This run uses the IHP SG13G2 PDK with a modified .lib file. The gates' delay, capacitance and power values were changed, so the results differ from those of the original IHP SG13G2. The other PDK files (.lef, .gds, wire RC) are unchanged.

**config.mk**
```make
export PLATFORM = ihp-sg13g2
export DESIGN_NAME = covox_feeder
export DESIGN_NICKNAME = d
export VERILOG_FILES = /design/src/rtl/covox_feeder_pkg.sv /design/src/rtl/covox_fifo_ram.sv /design/src/rtl/covox_feeder.sv
export SDC_FILE = /design/constraint.sdc
export NUM_CORES = 1
export LEC_CHECK = 0
export ABC_AREA = 1
export BUFFER_PORTS_ARGS = -buffer_cell sg13g2_buf_2
export CAP_MARGIN = 20
export CORE_MARGIN = 22
export CORE_UTILIZATION = 53
export DETAILED_ROUTE_END_ITERATION = 12
export GPL_TIMING_DRIVEN = 1
export LIB_FILES = /design/modified/sg13g2_stdcell_typ_1p20V_25C.lib
export PLACE_DENSITY_LB_ADDON = 0.25
export RECOVER_POWER = 50
export SKIP_LAST_GASP = 1
export SYNTH_ARGS = -nofsm -noshare
export SYNTH_HDL_FRONTEND = slang
export SYNTH_SLANG_ARGS = --single-unit
```
**constraint.sdc**
```tcl
create_clock -name clk -period 1.9 [get_ports clk]
set_clock_uncertainty 0.1 [all_clocks]
set_input_delay 0 -clock clk [delete_from_list [all_inputs] [get_ports clk]]
set_output_delay 0 -clock clk [all_outputs]
set_load 0.02 [all_outputs]
```
**src/rtl/covox_feeder_pkg.sv**
```systemverilog
`default_nettype none
// ============================================================================
//  Module      : covox_feeder_pkg
//  Description : Shared definitions for the covox sample feeder: control-byte
//                bit positions, status-word layout and reset defaults.
//  Revision    : 1.0 - initial release
// ============================================================================
package covox_feeder_pkg;

    // Bit positions inside the byte written with ctrl_wr
    localparam int unsigned c_CTRL_EN    = 7;  // playback enable (level)
    localparam int unsigned c_CTRL_FLUSH = 6;  // one-shot FIFO flush
    localparam int unsigned c_CTRL_CLR   = 5;  // one-shot sticky-flag clear

    // Bit positions inside the 4-bit status word
    localparam int unsigned c_STAT_FULL  = 3;
    localparam int unsigned c_STAT_EMPTY = 2;
    localparam int unsigned c_STAT_OVF   = 1;
    localparam int unsigned c_STAT_UDR   = 0;

    // DAC mid-scale: silence for an unsigned 8-bit covox
    localparam logic [7:0] c_RESET_LEVEL = 8'h80;

    // Status word, MSB first; field order matches the c_STAT_* positions
    typedef struct packed {
        logic full;
        logic empty;
        logic overflow;
        logic underrun;
    } status_t;

endpackage : covox_feeder_pkg
`default_nettype wire

```
**src/rtl/covox_fifo_ram.sv**
```systemverilog
`default_nettype none
// ============================================================================
//  Module      : covox_fifo_ram
//  Description : Sample storage for the covox feeder, 2^DEPTH_LOG2 x 8 bits.
//                Synchronous write port, asynchronous (combinational) read
//                port. Contents are deliberately not reset.
//  Ports       : clk       - system clock
//                i_wr_en   - write strobe
//                i_wr_addr - write address
//                i_wr_data - write data
//                i_rd_addr - read address
//                o_rd_data - read data (combinational from i_rd_addr)
//  Revision    : 1.0 - initial release
// ============================================================================
module covox_fifo_ram #(
    parameter int unsigned DEPTH_LOG2 = 4
) (
    input  logic                  clk,
    input  logic                  i_wr_en,
    input  logic [DEPTH_LOG2-1:0] i_wr_addr,
    input  logic [7:0]            i_wr_data,
    input  logic [DEPTH_LOG2-1:0] i_rd_addr,
    output logic [7:0]            o_rd_data
);

    localparam int unsigned c_DEPTH = 1 << DEPTH_LOG2;

    logic [7:0] r_mem [c_DEPTH];

    always_ff @(posedge clk) begin
        if (i_wr_en) begin
            r_mem[i_wr_addr] <= i_wr_data;
        end
    end

    assign o_rd_data = r_mem[i_rd_addr];

endmodule : covox_fifo_ram
`default_nettype wire

```
**src/rtl/covox_feeder.sv**
```systemverilog
`default_nettype none
// ============================================================================
//  Module      : covox_feeder
//  Description : Rate-timed sample FIFO feeding an 8-bit covox DAC. The CPU
//                pushes samples; a programmable down-counter pops one sample
//                every div+1 cycles onto dout, qualified by a covox_wr pulse.
//  Ports       : clk       - system clock
//                rst       - synchronous active-high reset
//                din       - CPU data bus
//                sample_wr - push din into the FIFO
//                ctrl_wr   - write {enable, flush, clear-flags} from din[7:5]
//                div_wr    - write din into the rate divider
//                dout      - sample delivered to the covox stage
//                covox_wr  - one-cycle strobe qualifying dout
//                level     - FIFO occupancy
//                status    - {full, empty, overflow, underrun}
//                half_irq  - enabled and FIFO at most half full
//  Revision    : 1.0 - initial release
// ============================================================================
module covox_feeder
    import covox_feeder_pkg::*;
#(
    parameter int unsigned DEPTH_LOG2  = 4,
    parameter logic [7:0]  RESET_LEVEL = c_RESET_LEVEL
) (
    input  logic                clk,
    input  logic                rst,
    input  logic [7:0]          din,
    input  logic                sample_wr,
    input  logic                ctrl_wr,
    input  logic                div_wr,
    output logic [7:0]          dout,
    output logic                covox_wr,
    output logic [DEPTH_LOG2:0] level,
    output logic [3:0]          status,
    output logic                half_irq
);

    localparam int unsigned             c_DEPTH   = 1 << DEPTH_LOG2;
    localparam logic [DEPTH_LOG2:0]     c_LVL_MAX = (DEPTH_LOG2+1)'(c_DEPTH);
    localparam logic [DEPTH_LOG2:0]     c_LVL_HALF = (DEPTH_LOG2+1)'(c_DEPTH / 2);
    localparam logic [DEPTH_LOG2:0]     c_LVL_ONE = (DEPTH_LOG2+1)'(1);
    localparam logic [DEPTH_LOG2-1:0]   c_PTR_ONE = DEPTH_LOG2'(1);

    // Registered state
    logic [DEPTH_LOG2-1:0] r_rd_ptr;
    logic [DEPTH_LOG2-1:0] r_wr_ptr;
    logic [DEPTH_LOG2:0]   r_level;
    logic                  r_enable;
    logic [7:0]            r_div;
    logic [7:0]            r_count;
    logic                  r_overflow;
    logic                  r_underrun;
    logic [7:0]            r_dout;
    logic                  r_covox_wr;

    // Combinational qualifiers for the current cycle
    logic                  w_tick;
    logic                  w_full;
    logic                  w_empty;
    logic                  w_flush;
    logic                  w_clear;
    logic                  w_pop;
    logic                  w_push;
    logic                  w_ovf_set;
    logic                  w_udr_set;
    logic [7:0]            w_rd_data;
    status_t               w_status;

    assign w_full  = (r_level == c_LVL_MAX);
    assign w_empty = (r_level == '0);
    assign w_tick  = r_enable && (r_count == 8'd0);
    assign w_flush = ctrl_wr && din[c_CTRL_FLUSH];
    assign w_clear = ctrl_wr && din[c_CTRL_CLR];

    // Flush swallows any push or pop issued alongside it. A push into a full
    // FIFO is still accepted when the same cycle frees a slot by popping.
    assign w_pop     = w_tick && !w_empty && !w_flush;
    assign w_push    = sample_wr && !w_flush && (!w_full || w_pop);
    assign w_ovf_set = sample_wr && !w_flush && w_full && !w_pop;
    // Underrun reflects a tick that found nothing to play, flush or not.
    assign w_udr_set = w_tick && w_empty;

    covox_fifo_ram #(
        .DEPTH_LOG2 (DEPTH_LOG2)
    ) u_ram (
        .clk       (clk),
        .i_wr_en   (w_push),
        .i_wr_addr (r_wr_ptr),
        .i_wr_data (din),
        .i_rd_addr (r_rd_ptr),
        .o_rd_data (w_rd_data)
    );

    // FIFO pointers and occupancy
    always_ff @(posedge clk) begin
        if (rst) begin
            r_rd_ptr <= '0;
            r_wr_ptr <= '0;
            r_level  <= '0;
        end else if (w_flush) begin
            r_rd_ptr <= '0;
            r_wr_ptr <= '0;
            r_level  <= '0;
        end else begin
            if (w_push) begin
                r_wr_ptr <= r_wr_ptr + c_PTR_ONE;
            end
            if (w_pop) begin
                r_rd_ptr <= r_rd_ptr + c_PTR_ONE;
            end
            case ({w_push, w_pop})
                2'b10:   r_level <= r_level + c_LVL_ONE;
                2'b01:   r_level <= r_level - c_LVL_ONE;
                default: r_level <= r_level;
            endcase
        end
    end

    // Control register and rate timer. While disabled the counter tracks
    // div, so enabling yields the first tick div+1 cycles later.
    always_ff @(posedge clk) begin
        if (rst) begin
            r_enable <= 1'b0;
            r_div    <= 8'd0;
            r_count  <= 8'd0;
        end else begin
            if (ctrl_wr) begin
                r_enable <= din[c_CTRL_EN];
            end
            if (div_wr) begin
                r_div   <= din;
                r_count <= din;
            end else if (!r_enable || w_tick) begin
                r_count <= r_div;
            end else begin
                r_count <= r_count - 8'd1;
            end
        end
    end

    // Sticky flags: a set event in the same cycle as a clear wins.
    always_ff @(posedge clk) begin
        if (rst) begin
            r_overflow <= 1'b0;
            r_underrun <= 1'b0;
        end else begin
            r_overflow <= w_ovf_set || (r_overflow && !w_clear);
            r_underrun <= w_udr_set || (r_underrun && !w_clear);
        end
    end

    // Output stage: the popped head is registered, covox_wr follows by one
    // cycle. Reset drops any pop in flight.
    always_ff @(posedge clk) begin
        if (rst) begin
            r_dout     <= RESET_LEVEL;
            r_covox_wr <= 1'b0;
        end else begin
            r_covox_wr <= w_pop;
            if (w_pop) begin
                r_dout <= w_rd_data;
            end
        end
    end

    assign w_status.full     = w_full;
    assign w_status.empty    = w_empty;
    assign w_status.overflow = r_overflow;
    assign w_status.underrun = r_underrun;

    assign dout     = r_dout;
    assign covox_wr = r_covox_wr;
    assign level    = r_level;
    assign status   = w_status;
    assign half_irq = r_enable && (r_level <= c_LVL_HALF);

endmodule : covox_feeder
`default_nettype wire
```
**ihp-sg13g2_excerpts/config.mk**
```make
# Some lines of ihp-sg13g2/config.mk
# The design's config.mk overrides what is set with ?=.
export DONT_USE_CELLS += \
sg13g2_lgcp_1 \
sg13g2_sighold \
sg13g2_slgcp_1 \
sg13g2_dfrbp_2
export IO_PLACER_V ?= Metal2
export IO_PLACER_H ?= Metal3
export MIN_ROUTING_LAYER    ?= Metal2
export MAX_ROUTING_LAYER    ?= Metal5
```
**ihp-sg13g2_excerpts/tech.lef**
```lef
# Some lines of ihp-sg13g2/lef/sg13g2_tech.lef
LAYER Metal1
  TYPE ROUTING ;
  DIRECTION HORIZONTAL ;
  PITCH 0.42 ;
  WIDTH 0.16 ;
END Metal1
LAYER Metal2
  TYPE ROUTING ;
  DIRECTION VERTICAL ;
  PITCH 0.48 ;
  WIDTH 0.20 ;
END Metal2
LAYER Metal3
  TYPE ROUTING ;
  DIRECTION HORIZONTAL ;
  PITCH 0.42 ;
  WIDTH 0.20 ;
END Metal3
LAYER Metal4
  TYPE ROUTING ;
  DIRECTION VERTICAL ;
  PITCH 0.48 ;
  WIDTH 0.20 ;
END Metal4
LAYER Metal5
  TYPE ROUTING ;
  DIRECTION HORIZONTAL ;
  PITCH 0.42 ;
  WIDTH 0.20 ;
END Metal5
# Some lines of ihp-sg13g2/lef/sg13g2_stdcell.lef
SITE CoreSite
  CLASS CORE ;
  SIZE 0.48 BY 3.78 ;
END CoreSite
```
**ihp-sg13g2_excerpts/setRC.tcl**
```tcl
# Some lines of ihp-sg13g2/setRC.tcl
# Resistance in kohm and capacitance in pF, per um of wire. Final timing uses extracted values instead.
set_layer_rc -layer Metal2 -resistance 2.53519E-03 -capacitance 1.69121E-04
set_layer_rc -layer Metal3 -resistance 1.54329E-03 -capacitance 1.82832E-04
set_layer_rc -layer Metal4 -resistance 6.31424E-04 -capacitance 1.66454E-04
set_layer_rc -layer Metal5 -resistance 6.84051E-04 -capacitance 8.57431E-05
set_wire_rc -signal -resistance 2.07259E-03 -capacitance 1.73072E-04
set_wire_rc -clock -resistance 2.48603E-03 -capacitance 1.44812E-04
```
**ihp-sg13g2_excerpts/modified/cells.lib**
```liberty
/* modified .lib (not the original values) */
/* Excerpt of the modified library that the flow read. It holds, for a selection of cell families,
   the type with the most instances after synthesis of the first run. Some cells of the worst setup
   path after synthesis of the first run are included. Delay tables are given for some arcs of that
   path, cut to the rows and columns near its slews and loads. Of an arc's conditions, only those
   that set its delay on the path are kept. The other tables are samples, cut to their first index
   points. Other cells, attributes and tables are omitted. */
/* /design/modified/sg13g2_stdcell_typ_1p20V_25C.lib (modified) */
library (sg13g2_stdcell_typ_1p20V_25C) {
  delay_model : table_lookup;
  capacitive_load_unit (1,pf);
  leakage_power_unit : "1pW";
  time_unit : "1ns";
  voltage_unit : "1V";
  input_threshold_pct_fall : 50;
  input_threshold_pct_rise : 50;
  nom_voltage : 1.2;
  output_threshold_pct_fall : 50;
  output_threshold_pct_rise : 50;
  slew_lower_threshold_pct_fall : 20;
  slew_lower_threshold_pct_rise : 20;
  slew_upper_threshold_pct_fall : 80;
  slew_upper_threshold_pct_rise : 80;
  power_lut_template (POWER_7x7ds1) {
    variable_1 : input_transition_time;
    variable_2 : total_output_net_capacitance;
  }
  lu_table_template (TIMING_DELAY_7x7ds1) {
    variable_1 : input_net_transition;
    variable_2 : total_output_net_capacitance;
  }
  power_lut_template (passive_POWER_7x1ds1) {
    variable_1 : input_transition_time;
  }
  cell (sg13g2_a21oi_1) {
    area : 9.072;
    cell_leakage_power : 89.2921;
    pin (Y) {
      direction : "output";
      function : "!((A1*A2)+B1)";
    }
    pin (A1) {
      direction : "input";
      capacitance : 0.00241114;
    }
    pin (A2) {
      direction : "input";
      capacitance : 0.00243959;
    }
    pin (B1) {
      direction : "input";
      capacitance : 0.00230263;
    }
  }
  cell (sg13g2_a21oi_2) {
    area : 14.5152;
    pin (Y) {
      direction : "output";
      function : "!((A1*A2)+B1)";
      timing () {
        related_pin : "A1";
        timing_sense : negative_unate;
        timing_type : combinational;
        cell_rise (TIMING_DELAY_7x7ds1) {
          index_1 ("0.0186, 0.0966, 0.174");
          index_2 ("0.001, 0.0468");
          values ( \
            "0.0303093, 0.126749", \
            "0.0477815, 0.149734", \
            "0.0569701, 0.168995" \
          );
        }
      }
    }
    pin (A1) {
      direction : "input";
      capacitance : 0.00465043;
    }
    pin (A2) {
      direction : "input";
      capacitance : 0.00486422;
    }
    pin (B1) {
      direction : "input";
      capacitance : 0.00451209;
    }
  }
  cell (sg13g2_and2_1) {
    area : 9.072;
    cell_leakage_power : 122.473;
    pin (X) {
      direction : "output";
      function : "(A*B)";
      timing () {
        related_pin : "A";
        timing_sense : positive_unate;
        timing_type : combinational;
        cell_rise (TIMING_DELAY_7x7ds1) {
          index_1 ("0.0186, 0.0966, 0.174");
          index_2 ("0.001, 0.0234");
          values ( \
            "0.0689494, 0.140485", \
            "0.102427, 0.174975", \
            "0.124395, 0.197803" \
          );
        }
      }
    }
    pin (A) {
      direction : "input";
      capacitance : 0.00183064;
    }
    pin (B) {
      direction : "input";
      capacitance : 0.00182601;
    }
  }
  cell (sg13g2_buf_1) {
    area : 7.2576;
    cell_leakage_power : 152.237;
    pin (X) {
      direction : "output";
      function : "A";
    }
    pin (A) {
      direction : "input";
      capacitance : 0.00226339;
    }
  }
  cell (sg13g2_buf_8) {
    area : 23.5872;
    pin (X) {
      direction : "output";
      function : "A";
      timing () {
        related_pin : "A";
        timing_sense : positive_unate;
        timing_type : combinational;
        cell_fall (TIMING_DELAY_7x7ds1) {
          index_1 ("0.0186, 0.0966");
          index_2 ("0.001, 0.1872");
          values ( \
            "0.0699753, 0.142728", \
            "0.11122, 0.185316" \
          );
        }
      }
    }
    pin (A) {
      direction : "input";
      capacitance : 0.00856578;
    }
  }
  cell (sg13g2_dfrbpq_1) {
    area : 48.9888;
    cell_leakage_power : 750.459;
    pin (Q) {
      direction : "output";
      function : "IQ";
      timing () {
        related_pin : "CLK";
        timing_sense : non_unate;
        timing_type : rising_edge;
        cell_rise (TIMING_DELAY_7x7ds1) {
          index_1 ("0.0186, 0.0966");
          index_2 ("0.0234, 0.039");
          values ( \
            "0.225987, 0.270169", \
            "0.264896, 0.309197" \
          );
        }
      }
    }
    pin (CLK) {
      direction : "input";
      capacitance : 0.00213265;
      internal_power () {
        rise_power (passive_POWER_7x1ds1) {
          index_1 ("0.0186, 0.0966, 0.174");
          values ( \
            "0.0131457, 0.012686, 0.0127174" \
          );
        }
      }
    }
    pin (D) {
      direction : "input";
      capacitance : 0.00109311;
    }
    pin (RESET_B) {
      direction : "input";
      capacitance : 0.00391673;
    }
    ff (IQ,IQN) {
      clear : "RESET_B'";
      clocked_on : "CLK";
      next_state : "D";
    }
  }
  cell (sg13g2_inv_1) {
    area : 5.4432;
    cell_leakage_power : 62.3732;
    pin (Y) {
      direction : "output";
      function : "!(A)";
    }
    pin (A) {
      direction : "input";
      capacitance : 0.00286745;
    }
  }
  cell (sg13g2_inv_2) {
    area : 7.2576;
    pin (Y) {
      direction : "output";
      function : "!(A)";
      timing () {
        related_pin : "A";
        timing_sense : negative_unate;
        timing_type : combinational;
        cell_rise (TIMING_DELAY_7x7ds1) {
          index_1 ("0.0186, 0.0966, 0.174");
          index_2 ("0.001, 0.0468");
          values ( \
            "0.0112655, 0.0531103", \
            "0.021208, 0.0798311", \
            "0.0260357, 0.100866" \
          );
        }
      }
    }
    pin (A) {
      direction : "input";
      capacitance : 0.00567488;
    }
  }
  cell (sg13g2_nand2_1) {
    area : 7.2576;
    cell_leakage_power : 99.1196;
    pin (Y) {
      direction : "output";
      function : "!(A*B)";
      internal_power () {
        related_pin : "B";
        rise_power (POWER_7x7ds1) {
          index_1 ("0.0186, 0.0966, 0.174");
          index_2 ("0.001, 0.0234, 0.039");
          values ( \
            "0.00212915, 0.00229019, 0.00226325", \
            "0.00196264, 0.0021416, 0.00214727", \
            "0.00208962, 0.00207429, 0.00211479" \
          );
        }
      }
    }
    pin (A) {
      direction : "input";
      capacitance : 0.00314566;
    }
    pin (B) {
      direction : "input";
      capacitance : 0.00324615;
    }
  }
  cell (sg13g2_nand2b_1) {
    area : 9.072;
    pin (Y) {
      direction : "output";
      function : "!(!A_N*B)";
      timing () {
        related_pin : "A_N";
        timing_sense : positive_unate;
        timing_type : combinational;
        cell_rise (TIMING_DELAY_7x7ds1) {
          index_1 ("0.0186, 0.0966");
          index_2 ("0.001, 0.0234");
          values ( \
            "0.0416719, 0.0940504", \
            "0.0683529, 0.121188" \
          );
        }
      }
    }
    pin (A_N) {
      direction : "input";
      capacitance : 0.00244398;
    }
    pin (B) {
      direction : "input";
      capacitance : 0.00329765;
    }
  }
  cell (sg13g2_nor2_1) {
    area : 7.2576;
    cell_leakage_power : 101.996;
    pin (Y) {
      direction : "output";
      function : "!(A+B)";
      timing () {
        related_pin : "B";
        timing_sense : negative_unate;
        timing_type : combinational;
        cell_rise (TIMING_DELAY_7x7ds1) {
          index_1 ("0.0186, 0.0966");
          index_2 ("0.001, 0.0234, 0.039");
          values ( \
            "0.0379248, 0.179636, 0.276035", \
            "0.0624006, 0.217411, 0.313918" \
          );
        }
      }
    }
    pin (A) {
      direction : "input";
      capacitance : 0.00334475;
    }
    pin (B) {
      direction : "input";
      capacitance : 0.00321097;
    }
  }
  cell (sg13g2_o21ai_1) {
    area : 9.072;
    cell_leakage_power : 94.98;
    pin (Y) {
      direction : "output";
      function : "!((A1+A2)*B1)";
      timing () {
        related_pin : "B1";
        timing_sense : negative_unate;
        timing_type : combinational;
        when : "(!A1 * A2)";
        cell_fall (TIMING_DELAY_7x7ds1) {
          index_1 ("0.0186, 0.0966");
          index_2 ("0.001, 0.0234");
          values ( \
            "0.0225941, 0.0928115", \
            "0.0379758, 0.12203" \
          );
        }
      }
      internal_power () {
        related_pin : "B1";
        rise_power (POWER_7x7ds1) {
          index_1 ("0.0186, 0.0966");
          index_2 ("0.001, 0.0234");
          values ( \
            "0.00305527, 0.00398177", \
            "0.00277858, 0.00355597" \
          );
        }
      }
    }
    pin (A1) {
      direction : "input";
      capacitance : 0.00337155;
    }
    pin (A2) {
      direction : "input";
      capacitance : 0.0033406;
    }
    pin (B1) {
      direction : "input";
      capacitance : 0.00320963;
    }
  }
  cell (sg13g2_or2_1) {
    area : 9.072;
    cell_leakage_power : 88.4691;
    pin (X) {
      direction : "output";
      function : "(A+B)";
      timing () {
        related_pin : "A";
        timing_sense : positive_unate;
        timing_type : combinational;
        cell_rise (TIMING_DELAY_7x7ds1) {
          index_1 ("0.0186, 0.0966, 0.174");
          index_2 ("0.001, 0.0234, 0.039");
          values ( \
            "0.0411477, 0.0893089, 0.121015", \
            "0.0682772, 0.11682, 0.148565", \
            "0.0857728, 0.134951, 0.166666" \
          );
        }
      }
    }
    pin (A) {
      direction : "input";
      capacitance : 0.00227125;
    }
    pin (B) {
      direction : "input";
      capacitance : 0.00211335;
    }
  }
  cell (sg13g2_tiehi) {
    area : 7.2576;
    cell_leakage_power : 82.4539;
    pin (L_HI) {
      direction : "output";
      function : "1";
    }
  }
  cell (sg13g2_xnor2_1) {
    area : 14.5152;
    cell_leakage_power : 171.395;
    pin (Y) {
      direction : "output";
      function : "!(A^B)";
      timing () {
        related_pin : "A";
        timing_sense : non_unate;
        timing_type : combinational;
        cell_rise (TIMING_DELAY_7x7ds1) {
          index_1 ("0.0186, 0.0966");
          index_2 ("0.001, 0.0234, 0.039");
          values ( \
            "0.0549401, 0.188279, 0.27911", \
            "0.0827572, 0.220769, 0.311968" \
          );
        }
      }
    }
    pin (A) {
      direction : "input";
      capacitance : 0.00562179;
    }
    pin (B) {
      direction : "input";
      capacitance : 0.00508831;
    }
  }
}
```
(results with the modified .lib)
# == Yosys cells after proc, flatten, opt, wreduce, memory -nomap -nowiden ==
# Memory sizes are Yosys's and may differ from the RTL's. A register that Yosys moved wholly into a read port is not among the register bits.
# Index checks and enable logic that the tools add are counted.
# word_totals
in_bits,13
ff_bits,33
out_inout_bits,19
elab_cells,51
n_memories,1
ramBits,128
# classes
order_cmp,1
eq_ne,3
mux,5
addsub,5
reduce_logical,27
# mem_list
name,words,word_bits,read_ports,rd_ports_with_merged_regs,wr,line,source
u_ram.r_mem,16,8,1,1,1,covox_fifo_ram.sv:28,logic [7:0] r_mem [c_DEPTH];
# op_table
operator,count
8-bit 2-to-1 mux,2
1-bit logical AND,13
5-bit case mux with 2 select lines,1
4-bit by 1-bit adder with 4-bit output (second input constant),2
8-bit zero test,1
8-bit by 1-bit subtractor with 8-bit output (second input constant),1
1-bit zero test,6
5-bit by 1-bit adder with 5-bit output (second input constant),1
5-bit == test (second input constant),1
5-bit by 4-bit less-or-equal comparator with 1-bit output (second input constant),1
5-bit zero test,1
5-bit by 1-bit subtractor with 5-bit output (second input constant),1
1-bit logical OR,4
2-bit by 1-bit == test with 1-bit output (second input constant),1
2-bit == test (second input constant),1
1-bit 2-to-1 mux,2
2-bit nonzero test,1
2-bit OR reduction,1

# == Logic depth before layout (Yosys ltp) ==
# Gate-level depths: netlist of the first run.
# logic_depth
depth_word,8
depth_mapped,17
mapped_depth_nobuf,16

# == Cells and area by module ==
# From an unflattened synthesis of the first run, not the netlist that was laid out.
# unflattened
hier_cells,1016
area_unflattened_um2,15407.9
# modules_own_cells
module,cells_each,n_inst,seq_area_each_um2,area_each_um2
covox_fifo_ram,747,1,6270.6,11590.4
covox_feeder,269,1,2008.5,3817.5

# == Least setup slack after synthesis of the first run ==
# Ideal clock, no wire load.
# synth_path
kind,reg-to-reg
startpoint,"register r_level[2], in the netlist level[2]"
endpoint,memory u_ram.r_mem[3][5]
t_required_ns,1.675
slack_ns,0.555
stages_incl_launch_ff,16
arrival_time_ns,1.120
cell_sequence,dfrbpq_1 > inv_1 > nand3_1 > nand2b_1 > inv_1 > nand2_1 > inv_1 > nor2_1 > nand2_2 > a21oi_2 > nand3_1 > inv_2 > nand2_2 > buf_8 > nand2_1 > o21ai_1
# synth_via
elab_chain_len,8
# synth_lines
element,line,source
from (decl),covox_feeder.sv:48,logic [DEPTH_LOG2:0] r_level;
from (signal assigned),covox_feeder.sv:113,2'b10: r_level <= r_level + c_LVL_ONE;
from (signal assigned),covox_feeder.sv:114,2'b01: r_level <= r_level - c_LVL_ONE;
from (signal assigned),covox_feeder.sv:115,default: r_level <= r_level;
5-bit zero test,covox_feeder.sv:71,assign w_empty = (r_level == '0);
via w_empty,covox_feeder.sv:60,logic w_empty;
1-bit zero test,covox_feeder.sv:78,assign w_pop = w_tick && !w_empty && !w_flush;
1-bit logical AND (2 in a row),covox_feeder.sv:78,
1-bit logical OR,covox_feeder.sv:79,assign w_push = sample_wr && !w_flush && (!w_full || w_pop);
1-bit logical AND,covox_feeder.sv:79,
1-bit 2-to-1 mux,covox_fifo_ram.sv:31,if (i_wr_en) begin
1-bit 2-to-1 mux (not written as such),covox_fifo_ram.sv:32,r_mem[i_wr_addr] <= i_wr_data;
to (decl),covox_fifo_ram.sv:28,
# The timed path passes the listed nets, and every way through them passes these cells.

# == Final worst setup path of the first run ==
# layout_path
startpoint,register r_count[0]
endpoint,register r_count[2]
# layout_via
elab_chain_len,5
# layout_lines
element,line,source
from (decl),covox_feeder.sv:51,logic [7:0] r_count;
from (signal assigned),covox_feeder.sv:133,r_count <= din;
from (signal assigned),covox_feeder.sv:135,r_count <= r_div;
from (signal assigned),covox_feeder.sv:137,r_count <= r_count - 8'd1;
"parallel branches: the longest is 3 deep, another holds 8-bit by 1-bit subtractor with 8-bit output",--,
8-bit 2-to-1 mux (*),covox_feeder.sv:134,end else if (!r_enable || w_tick) begin
8-bit 2-to-1 mux (*),covox_feeder.sv:131,if (div_wr) begin
# Every way passes the cells marked *.
# A chain may end at the register's enable or synchronous reset.

# == Cells and area after synthesis of the first run, for the excerpt's cell types ==
# synth_cells_by_type
lib_cell,count,area_um2
nand2_1,213,1545.9
dfrbpq_1,169,8279.1
o21ai_1,159,1442.4
a21oi_1,77,698.5
inv_1,67,364.7
nand2b_1,59,535.2
buf_1,40,290.3
and2_1,7,63.5
nor2_1,7,50.8
xnor2_1,5,72.6
inv_2,5,36.3
buf_8,4,94.3
a21oi_2,1,14.5
or2_1,1,9.1
tiehi,1,7.3
types not in the excerpt (8),122,1255.5
total,937,14760.1

# == Worst setup path after synthesis of the first run, arc by arc ==
# Ideal clock, no wire load.
# synth_path_start
kind,reg-to-reg
launch_clk_at_ns,0.0000
# synth_arcs
lib_cell,pins,edges,in_slew_ns,load_cap_pF,cell_delay_ns
dfrbpq_1,CLK -> Q,rise -> rise,0.0000,0.0297,0.2345
inv_1,A -> Y,rise -> fall,0.1309,0.0094,0.0489
nand3_1,C -> Y,fall -> rise,0.0349,0.0049,0.0395
nand2b_1,A_N -> Y,rise -> rise,0.0340,0.0029,0.0514
inv_1,A -> Y,rise -> fall,0.0233,0.0062,0.0212
nand2_1,A -> Y,fall -> rise,0.0166,0.0029,0.0221
inv_1,A -> Y,rise -> fall,0.0226,0.0085,0.0244
nor2_1,B -> Y,fall -> rise,0.0206,0.0133,0.1165
nand2_2,B -> Y,rise -> fall,0.1350,0.0208,0.0932
a21oi_2,A1 -> Y,fall -> rise,0.0667,0.0208,0.0842
nand3_1,A -> Y,rise -> fall,0.0789,0.0056,0.0746
inv_2,A -> Y,fall -> rise,0.0635,0.0372,0.0576
nand2_2,A -> Y,rise -> fall,0.0549,0.0270,0.0801
buf_8,A -> X,fall -> fall,0.0924,0.0314,0.1211
nand2_1,A -> Y,fall -> rise,0.0329,0.0033,0.0268
o21ai_1,B1 -> Y,rise -> fall,0.0233,0.0011,0.0238
# synth_path_end
arrival_time_ns,1.1200
t_required_ns,1.6752
slack_ns,0.5551

(results with the modified .lib)
==> results of run 1 <==
per-layer routing:
layer	track usage [%]	vias up	share of wire, %
Metal5	0	-	0
Metal4	0.249	0	3.3
Metal3	13.6	153	44
Metal2	20.9	2975	53
Metal1	-	3671	-
final cells by class:
type | count | area [um^2]
flip-flops and latches | 169 | 8280
fillers | 1315 | 8910
tie cells | 169 | 1230
repair buffers | 139 | 1200
multi-input cells | 639 | 5490
clock buffers | 58 | 1570
inverters | 72 | 394
layout by cell type (no fill, tap or decap), types with 2 or more instances in the layout:
cell	synthesis	layout
nor2_1	7	7
a21oi_1	77	77
a221oi_1	7	7
nand2_1	213	219
nand2_2	17	11
nand2b_1	59	59
nand4_1	5	5
buf_8	4	33
tiehi	1	169
and2_1	7	7
nand3_1	77	77
buf_2	0	9
xnor2_1	5	5
buf_16	0	16
dlygate4sd3_1	0	19
buf_1	40	119
inv_1	67	71
a22oi_1	2	2
o21ai_1	159	159
dfrbpq_1	169	169
cells by family after synthesis:
family	after synthesis	share of synthesized area (%)
buffers and inverters	128	6.50
other	1	0.0492
DFF	169	56.1
and+or+nand+nor	388	21.4
xor gates and xnor gates	5	0.492
AOI/OAI and AO/OA	246	15.4
flip-flops by register name, indices dropped and copies added (netlist names):
register,cells
r_overflow,1
r_rd_ptr,4
r_wr_ptr,4
u_ram.r_mem,128
r_count,8
level,5
r_div,8
covox_wr,1
dout,8
r_underrun,1
r_enable,1
worst max-delay path: cells and delay by family, from the launching register on:
| kind | cells | cell delay (ps) |
|---|---|---|
| AND/OR/NAND/NOR | 6 | 630 |
| buffers and inverters | 3 | 570 |
| flip-flops | 1 | 200 |
| AO/OA/AOI/OAI | 2 | 100 |
report_power, final:
part | switching [mW] | total (mW) | internal, mW
logic | 0.252 | 0.469 | 0.216
clock network | 1.07 | 5.10 | 4.03
registers | 0.0579 | 6.04 | 5.98
stage by stage:
stage / util, % / hold slack [ps]
after floorplan: - / -37.6
after global placement: 60.4 / 54.7
after detailed placement: 60.4 / 54.2
after CTS: 67.4 / 59.8
after global routing: 67.1 / 64.2
final: 67.1 / 92.4
worst max-delay path by stage:
stage,slack [ps],endpoint,cells past startpoint,start
5_1_grt,50,u_ram.r_mem[11][1],12,r_count[0]
3_5_place_dp,310,u_ram.r_mem[1][1],12,r_count[0]
4_1_cts,250,r_count[4],11,r_count[0]
3_3_place_gp,350,u_ram.r_mem[1][1],12,r_count[0]
2_1_floorplan,560,u_ram.r_mem[3][5],15,level[2]
6_report,190,r_count[2],11,r_count[0]
==> flow_metrics.env, run 1 <==
export IMPL_outcome="finished with violations"
export IMPL_violations="max-fanout violations"
export IMPL_min_to="r_count[1]"
export IMPL_clock_latency_ps=420
export IMPL_drtIter0Drc=316
export IMPL_yosysMostFrequentCell="nand2_1"
export IMPL_setup_worst_path_end_class="flip-flop"
export IMPL_finalNonFillerCells=1246
export IMPL_cts_root_buffer="buf_8"
export IMPL_start_util_pct=54.5
export IMPL_worstMarginPinSlew_ps=271
export IMPL_die_x_um=211
export IMPL_finalSetupTns_ps=0
export IMPL_core_um2=27100
export IMPL_layout_drive_gt1_share_pct=5.86
export IMPL_final_period_utilization_pct=90.2
export IMPL_start_kind="flip-flop"
export IMPL_final_nets=1252
export IMPL_power_mw=11.6
export IMPL_post_dp_hpwl_um=20700
export IMPL_critical_path_max_fanout=5
export IMPL_antenna_cells=0
export IMPL_wl_metal4_um=924
export IMPL_clock_sinks=169
export IMPL_crit_type="flip-flop to flip-flop"
export IMPL_place_gp_congestion=0.484
export IMPL_place_ws_ps=305
export IMPL_max_stage_delay_ps=430
export IMPL_antenna_found_initial=0
export IMPL_ff2ff_setup_slack_ps=190
export IMPL_die_h_um=211
export IMPL_synth_common_cells="nand2_1 (213), dfrbpq_1 (169), o21ai_1 (159)"
export IMPL_place_inst=1169
export IMPL_ys_seq_area_share_pct=56.1
export IMPL_drv_slew=0
export IMPL_synth_top_cell_by_area="dfrbpq_1"
export IMPL_synth_top_cell_area_share_pct=56.1
export IMPL_ioPinCount=32
export IMPL_clock_fmax_ghz=0.584
export IMPL_tritoncts="done"
export IMPL_grt_max_degree=17
export IMPL_wl_metal3_um=12100
export IMPL_r2r_end="r_count[2]"
export IMPL_fin_crit_ps=1710
export IMPL_vias=6799
export IMPL_hp_class="primary input to flip-flop"
export IMPL_drv_cap=0
export IMPL_grt_pass1_vias=6888
export IMPL_ir_drop_mv=17.0
export IMPL_ys_ff_latch=169
export IMPL_gr_total_overflow=0
export IMPL_rows=43
export IMPL_cts_setup_buffers=0
export IMPL_drc_errors=0
export IMPL_taps=0
export IMPL_synth_distinct_cells=23
export IMPL_setup_slack_ps=186
export IMPL_syn_to_final_growth_pct=23.1
export IMPL_cp_cell_sequence="nor2_2 -> nand4_1 -> inv_1 -> nand4_1 -> inv_1 -> nor2_1 -> nand2_1 -> nand2_1 -> o21ai_1 -> a21oi_1 -> dlygate4sd3_1"
export IMPL_holdPathStages=4
export IMPL_cp_arrival_ps=1910
export IMPL_wl_um=27700
export IMPL_netlist_area_um2=14800
export IMPL_syn_inst=937
export IMPL_drv_fanout=1
export IMPL_track_usage_pct=8.49
export IMPL_powerDensity_nw_per_um2=639
export IMPL_postCtsResizedCells=0
export IMPL_yosysWarnings=1
export IMPL_hold_viol=0
export IMPL_ys_flop_type="dfrbpq_1"
export IMPL_setup_violations_final=0
export IMPL_hold_start="din[1]"
export IMPL_crit_required_ps=2090
export IMPL_final_area_um2=18200
export IMPL_path_clk_slew_ps=30
export IMPL_cts_buffer_depth=3
export IMPL_wl_metal2_um=14700
export IMPL_cts_made_buffers=49
export IMPL_htree_levels=5
export IMPL_max_slew_margin_rel_pct=89.2
export IMPL_antenna_left=0
export IMPL_reg2regPathDepth=11
export IMPL_routedWlPerCell_um=22.2
export IMPL_p_leak_nw=910
export IMPL_rsz0062_at_grt="no"
export IMPL_regToRegStartpoint="r_count[0]"
export IMPL_drt_pass1_iter_count=4
export IMPL_die_area_um2=44500
export IMPL_cts_hold_buf=19
export IMPL_drt_vias_per_instance=5.46
export IMPL_grt_pass1_wl_um=43900
export IMPL_synthTopCellsByArea="dfrbpq_1 (56%), nand2_1 (10%), o21ai_1 (9.8%)"
export IMPL_slowest_stage="dlygate4sd3_1"
export IMPL_io_buffer_count=31
export IMPL_syn_avg_cell_area_um2=15.8
export IMPL_placed_cell_area_um2=16400
No activity file was read; power rests on OpenSTA's default activity.
==> run 2: changes to the inputs <==
- RECOVER_POWER: 50 -> unset
(results with the modified .lib)
==> run 2 against run 1 <==
  * The run still ends with max-fanout violations unresolved
  * Sequential share of layout area decreased by 0.17 points
  * Critical path depth is the same
  * First-iteration DRC count is 3.2% lower
  * Non-clock buffer count unchanged
  * Die area did not move
  * Via count grew 0.15%
  * Sequential power hardly changed
  * Design area is 0.38% higher
  * Final cell count did not move
  * Utilization increased by 0.25 points
  * Hold slack improved by 3.7 ps
  * Highest routed layer is now Metal5
==> flow_metrics.env, run 2 (same netlist as run 1, synthesis figures left out) <==
export IMPL_outcome="finished with violations"
export IMPL_violations="max-fanout violations"
export IMPL_critical_path_max_fanout=5
export IMPL_tritoncts="done"
export IMPL_place_ws_ps=305
export IMPL_final_area_um2=18200
export IMPL_clock_fmax_ghz=0.593
export IMPL_hold_viol=0
export IMPL_drv_fanout=1
export IMPL_p_leak_nw=911
export IMPL_cts_root_buffer="buf_8"
export IMPL_largest_register_ffs=128
export IMPL_cts_made_buffers=49
export IMPL_path_clk_slew_ps=30
export IMPL_wl_metal2_um=14800
export IMPL_drt_vias_per_instance=5.46
export IMPL_cp_cell_sequence="nor2_2 -> nand4_1 -> inv_1 -> nand4_1 -> inv_2 -> nor2_1 -> nand2_1 -> nand2_1 -> o21ai_1 -> a21oi_1 -> dlygate4sd3_1"
export IMPL_routedWlPerCell_um=22.3
export IMPL_max_slew_margin_rel_pct=89.0
export IMPL_antenna_found_initial=0
export IMPL_post_dp_hpwl_um=20700
export IMPL_crit_required_ps=2090
export IMPL_layout_drive_gt1_share_pct=8.43
export IMPL_grt_pass1_wl_um=43900
export IMPL_drc_errors=0
export IMPL_fin_crit_ps=1690
export IMPL_cts_buffer_depth=3
export IMPL_holdPathStages=4
export IMPL_vias=6809
export IMPL_placed_cell_area_um2=16400
export IMPL_antenna_cells=0
export IMPL_power_mw=11.6
export IMPL_grt_max_degree=17
export IMPL_crit_type="flip-flop to flip-flop"
export IMPL_ioPinCount=32
export IMPL_path_buf_inv=3
export IMPL_die_h_um=211
export IMPL_ir_drop_mv=17.0
export IMPL_reg2regPathDepth=11
export IMPL_hp_class="primary input to flip-flop"
export IMPL_drtIter0Drc=306
export IMPL_largest_register="u_ram.r_mem"
export IMPL_layout_commonest_cell="nand2_1"
export IMPL_r2r_end="r_count[2]"
export IMPL_ff2ff_setup_slack_ps=210
export IMPL_rows=43
export IMPL_cp_arrival_ps=1870
export IMPL_wl_metal3_um=12100
export IMPL_slowest_stage="dlygate4sd3_1"
export IMPL_antenna_left=0
export IMPL_track_usage_pct=8.49
export IMPL_syn_to_final_growth_pct=23.5
export IMPL_regToRegStartpoint="r_count[0]"
export IMPL_io_buffer_count=31
export IMPL_clock_latency_ps=420
export IMPL_wl_metal4_um=873
export IMPL_drt_pass1_iter_count=4
export IMPL_clock_sinks=169
export IMPL_start_util_pct=54.5
export IMPL_setup_slack_ps=215
export IMPL_setup_violations_final=0
export IMPL_rsz0062_at_grt="no"
export IMPL_worstMarginPinSlew_ps=277
export IMPL_min_to="r_count[1]"
export IMPL_hold_start="din[1]"
export IMPL_cts_setup_buffers=0
export IMPL_critical_path_top_delay_family="simple AND/OR/NAND/NOR gates"
export IMPL_taps=0
export IMPL_core_um2=27100
export IMPL_layout_common_cells="nand2_1 (213), dfrbpq_1 (169), tiehi (169), o21ai_1 (159), buf_1 (97)"
export IMPL_powerDensity_nw_per_um2=637
export IMPL_drv_cap=0
export IMPL_start_kind="flip-flop"
export IMPL_max_stage_delay_ps=430
export IMPL_final_period_utilization_pct=88.7
export IMPL_final_nets=1252
export IMPL_place_gp_congestion=0.484
export IMPL_die_area_um2=44500
export IMPL_fill_cells=1297
export IMPL_die_x_um=211
export IMPL_drv_slew=0
export IMPL_finalSetupTns_ps=0
export IMPL_grt_pass1_vias=6888
export IMPL_htree_levels=5
export IMPL_setup_worst_path_end_class="flip-flop"
export IMPL_gr_total_overflow=0
export IMPL_wl_um=27800
[run 2: timing repair]
action | in CTS | in global routing
hold buffers | 19 | 0
hold endpoints to repair | 137 | 0
resized for setup | 0 | 0
[run 2: through the flow]
step | cells | hold slack [ps] | utilization [%]
CTS | 1246 | 59.8 | 67.4
floorplan | 1105 | -37.6 | -
global route | 1246 | 64.2 | 67.4
global placement | 1169 | 54.7 | 60.4
detailed placement | 1169 | 54.2 | 60.4
finish | 1246 | 96.1 | 67.4
[run 2: worst max path at each step]
stage               slack (ps)  startpoint           endpoint  cells past startpoint
floorplan                  560    level[2]  u_ram.r_mem[3][5]                     15
global placement           350  r_count[0]  u_ram.r_mem[1][1]                     12
detailed placement         310  r_count[0]  u_ram.r_mem[1][1]                     12
CTS                        250  r_count[0]         r_count[4]                     11
global route               100  r_count[0]         r_count[2]                     11
finish                     210  r_count[0]         r_count[2]                     11
[run 2: tightest hold or removal path, cell delays in order]
cell	delay [ps]
dlygate4sd3_1	400
buf_2	100
nand2_1	40
a21oi_1	40
[run 2: final cells by class]
type                    instances  area, um^2  area share [%]
inverters                      72         401            2.20
clock buffers                  58        1570            8.61
multi-input cells             639        5510            30.2
repair buffers                139        1240            6.83
flip-flops and latches        169        8280            45.4
tie cells                     169        1230            6.73
[run 2: power by group]
group          total, mW  internal (mW)  switching, mW
combinational      0.476          0.223          0.253
clock               5.10           4.03           1.07
sequential          6.04           5.98         0.0587
[run 2: routing by layer]
| metal | part of all wire, % | global-route usage [%] |
|---|---|---|
| Metal5 | 0.15 | 0 |
| Metal4 | 3.1 | 0.249 |
| Metal3 | 43 | 13.6 |
| Metal2 | 53 | 20.9 |
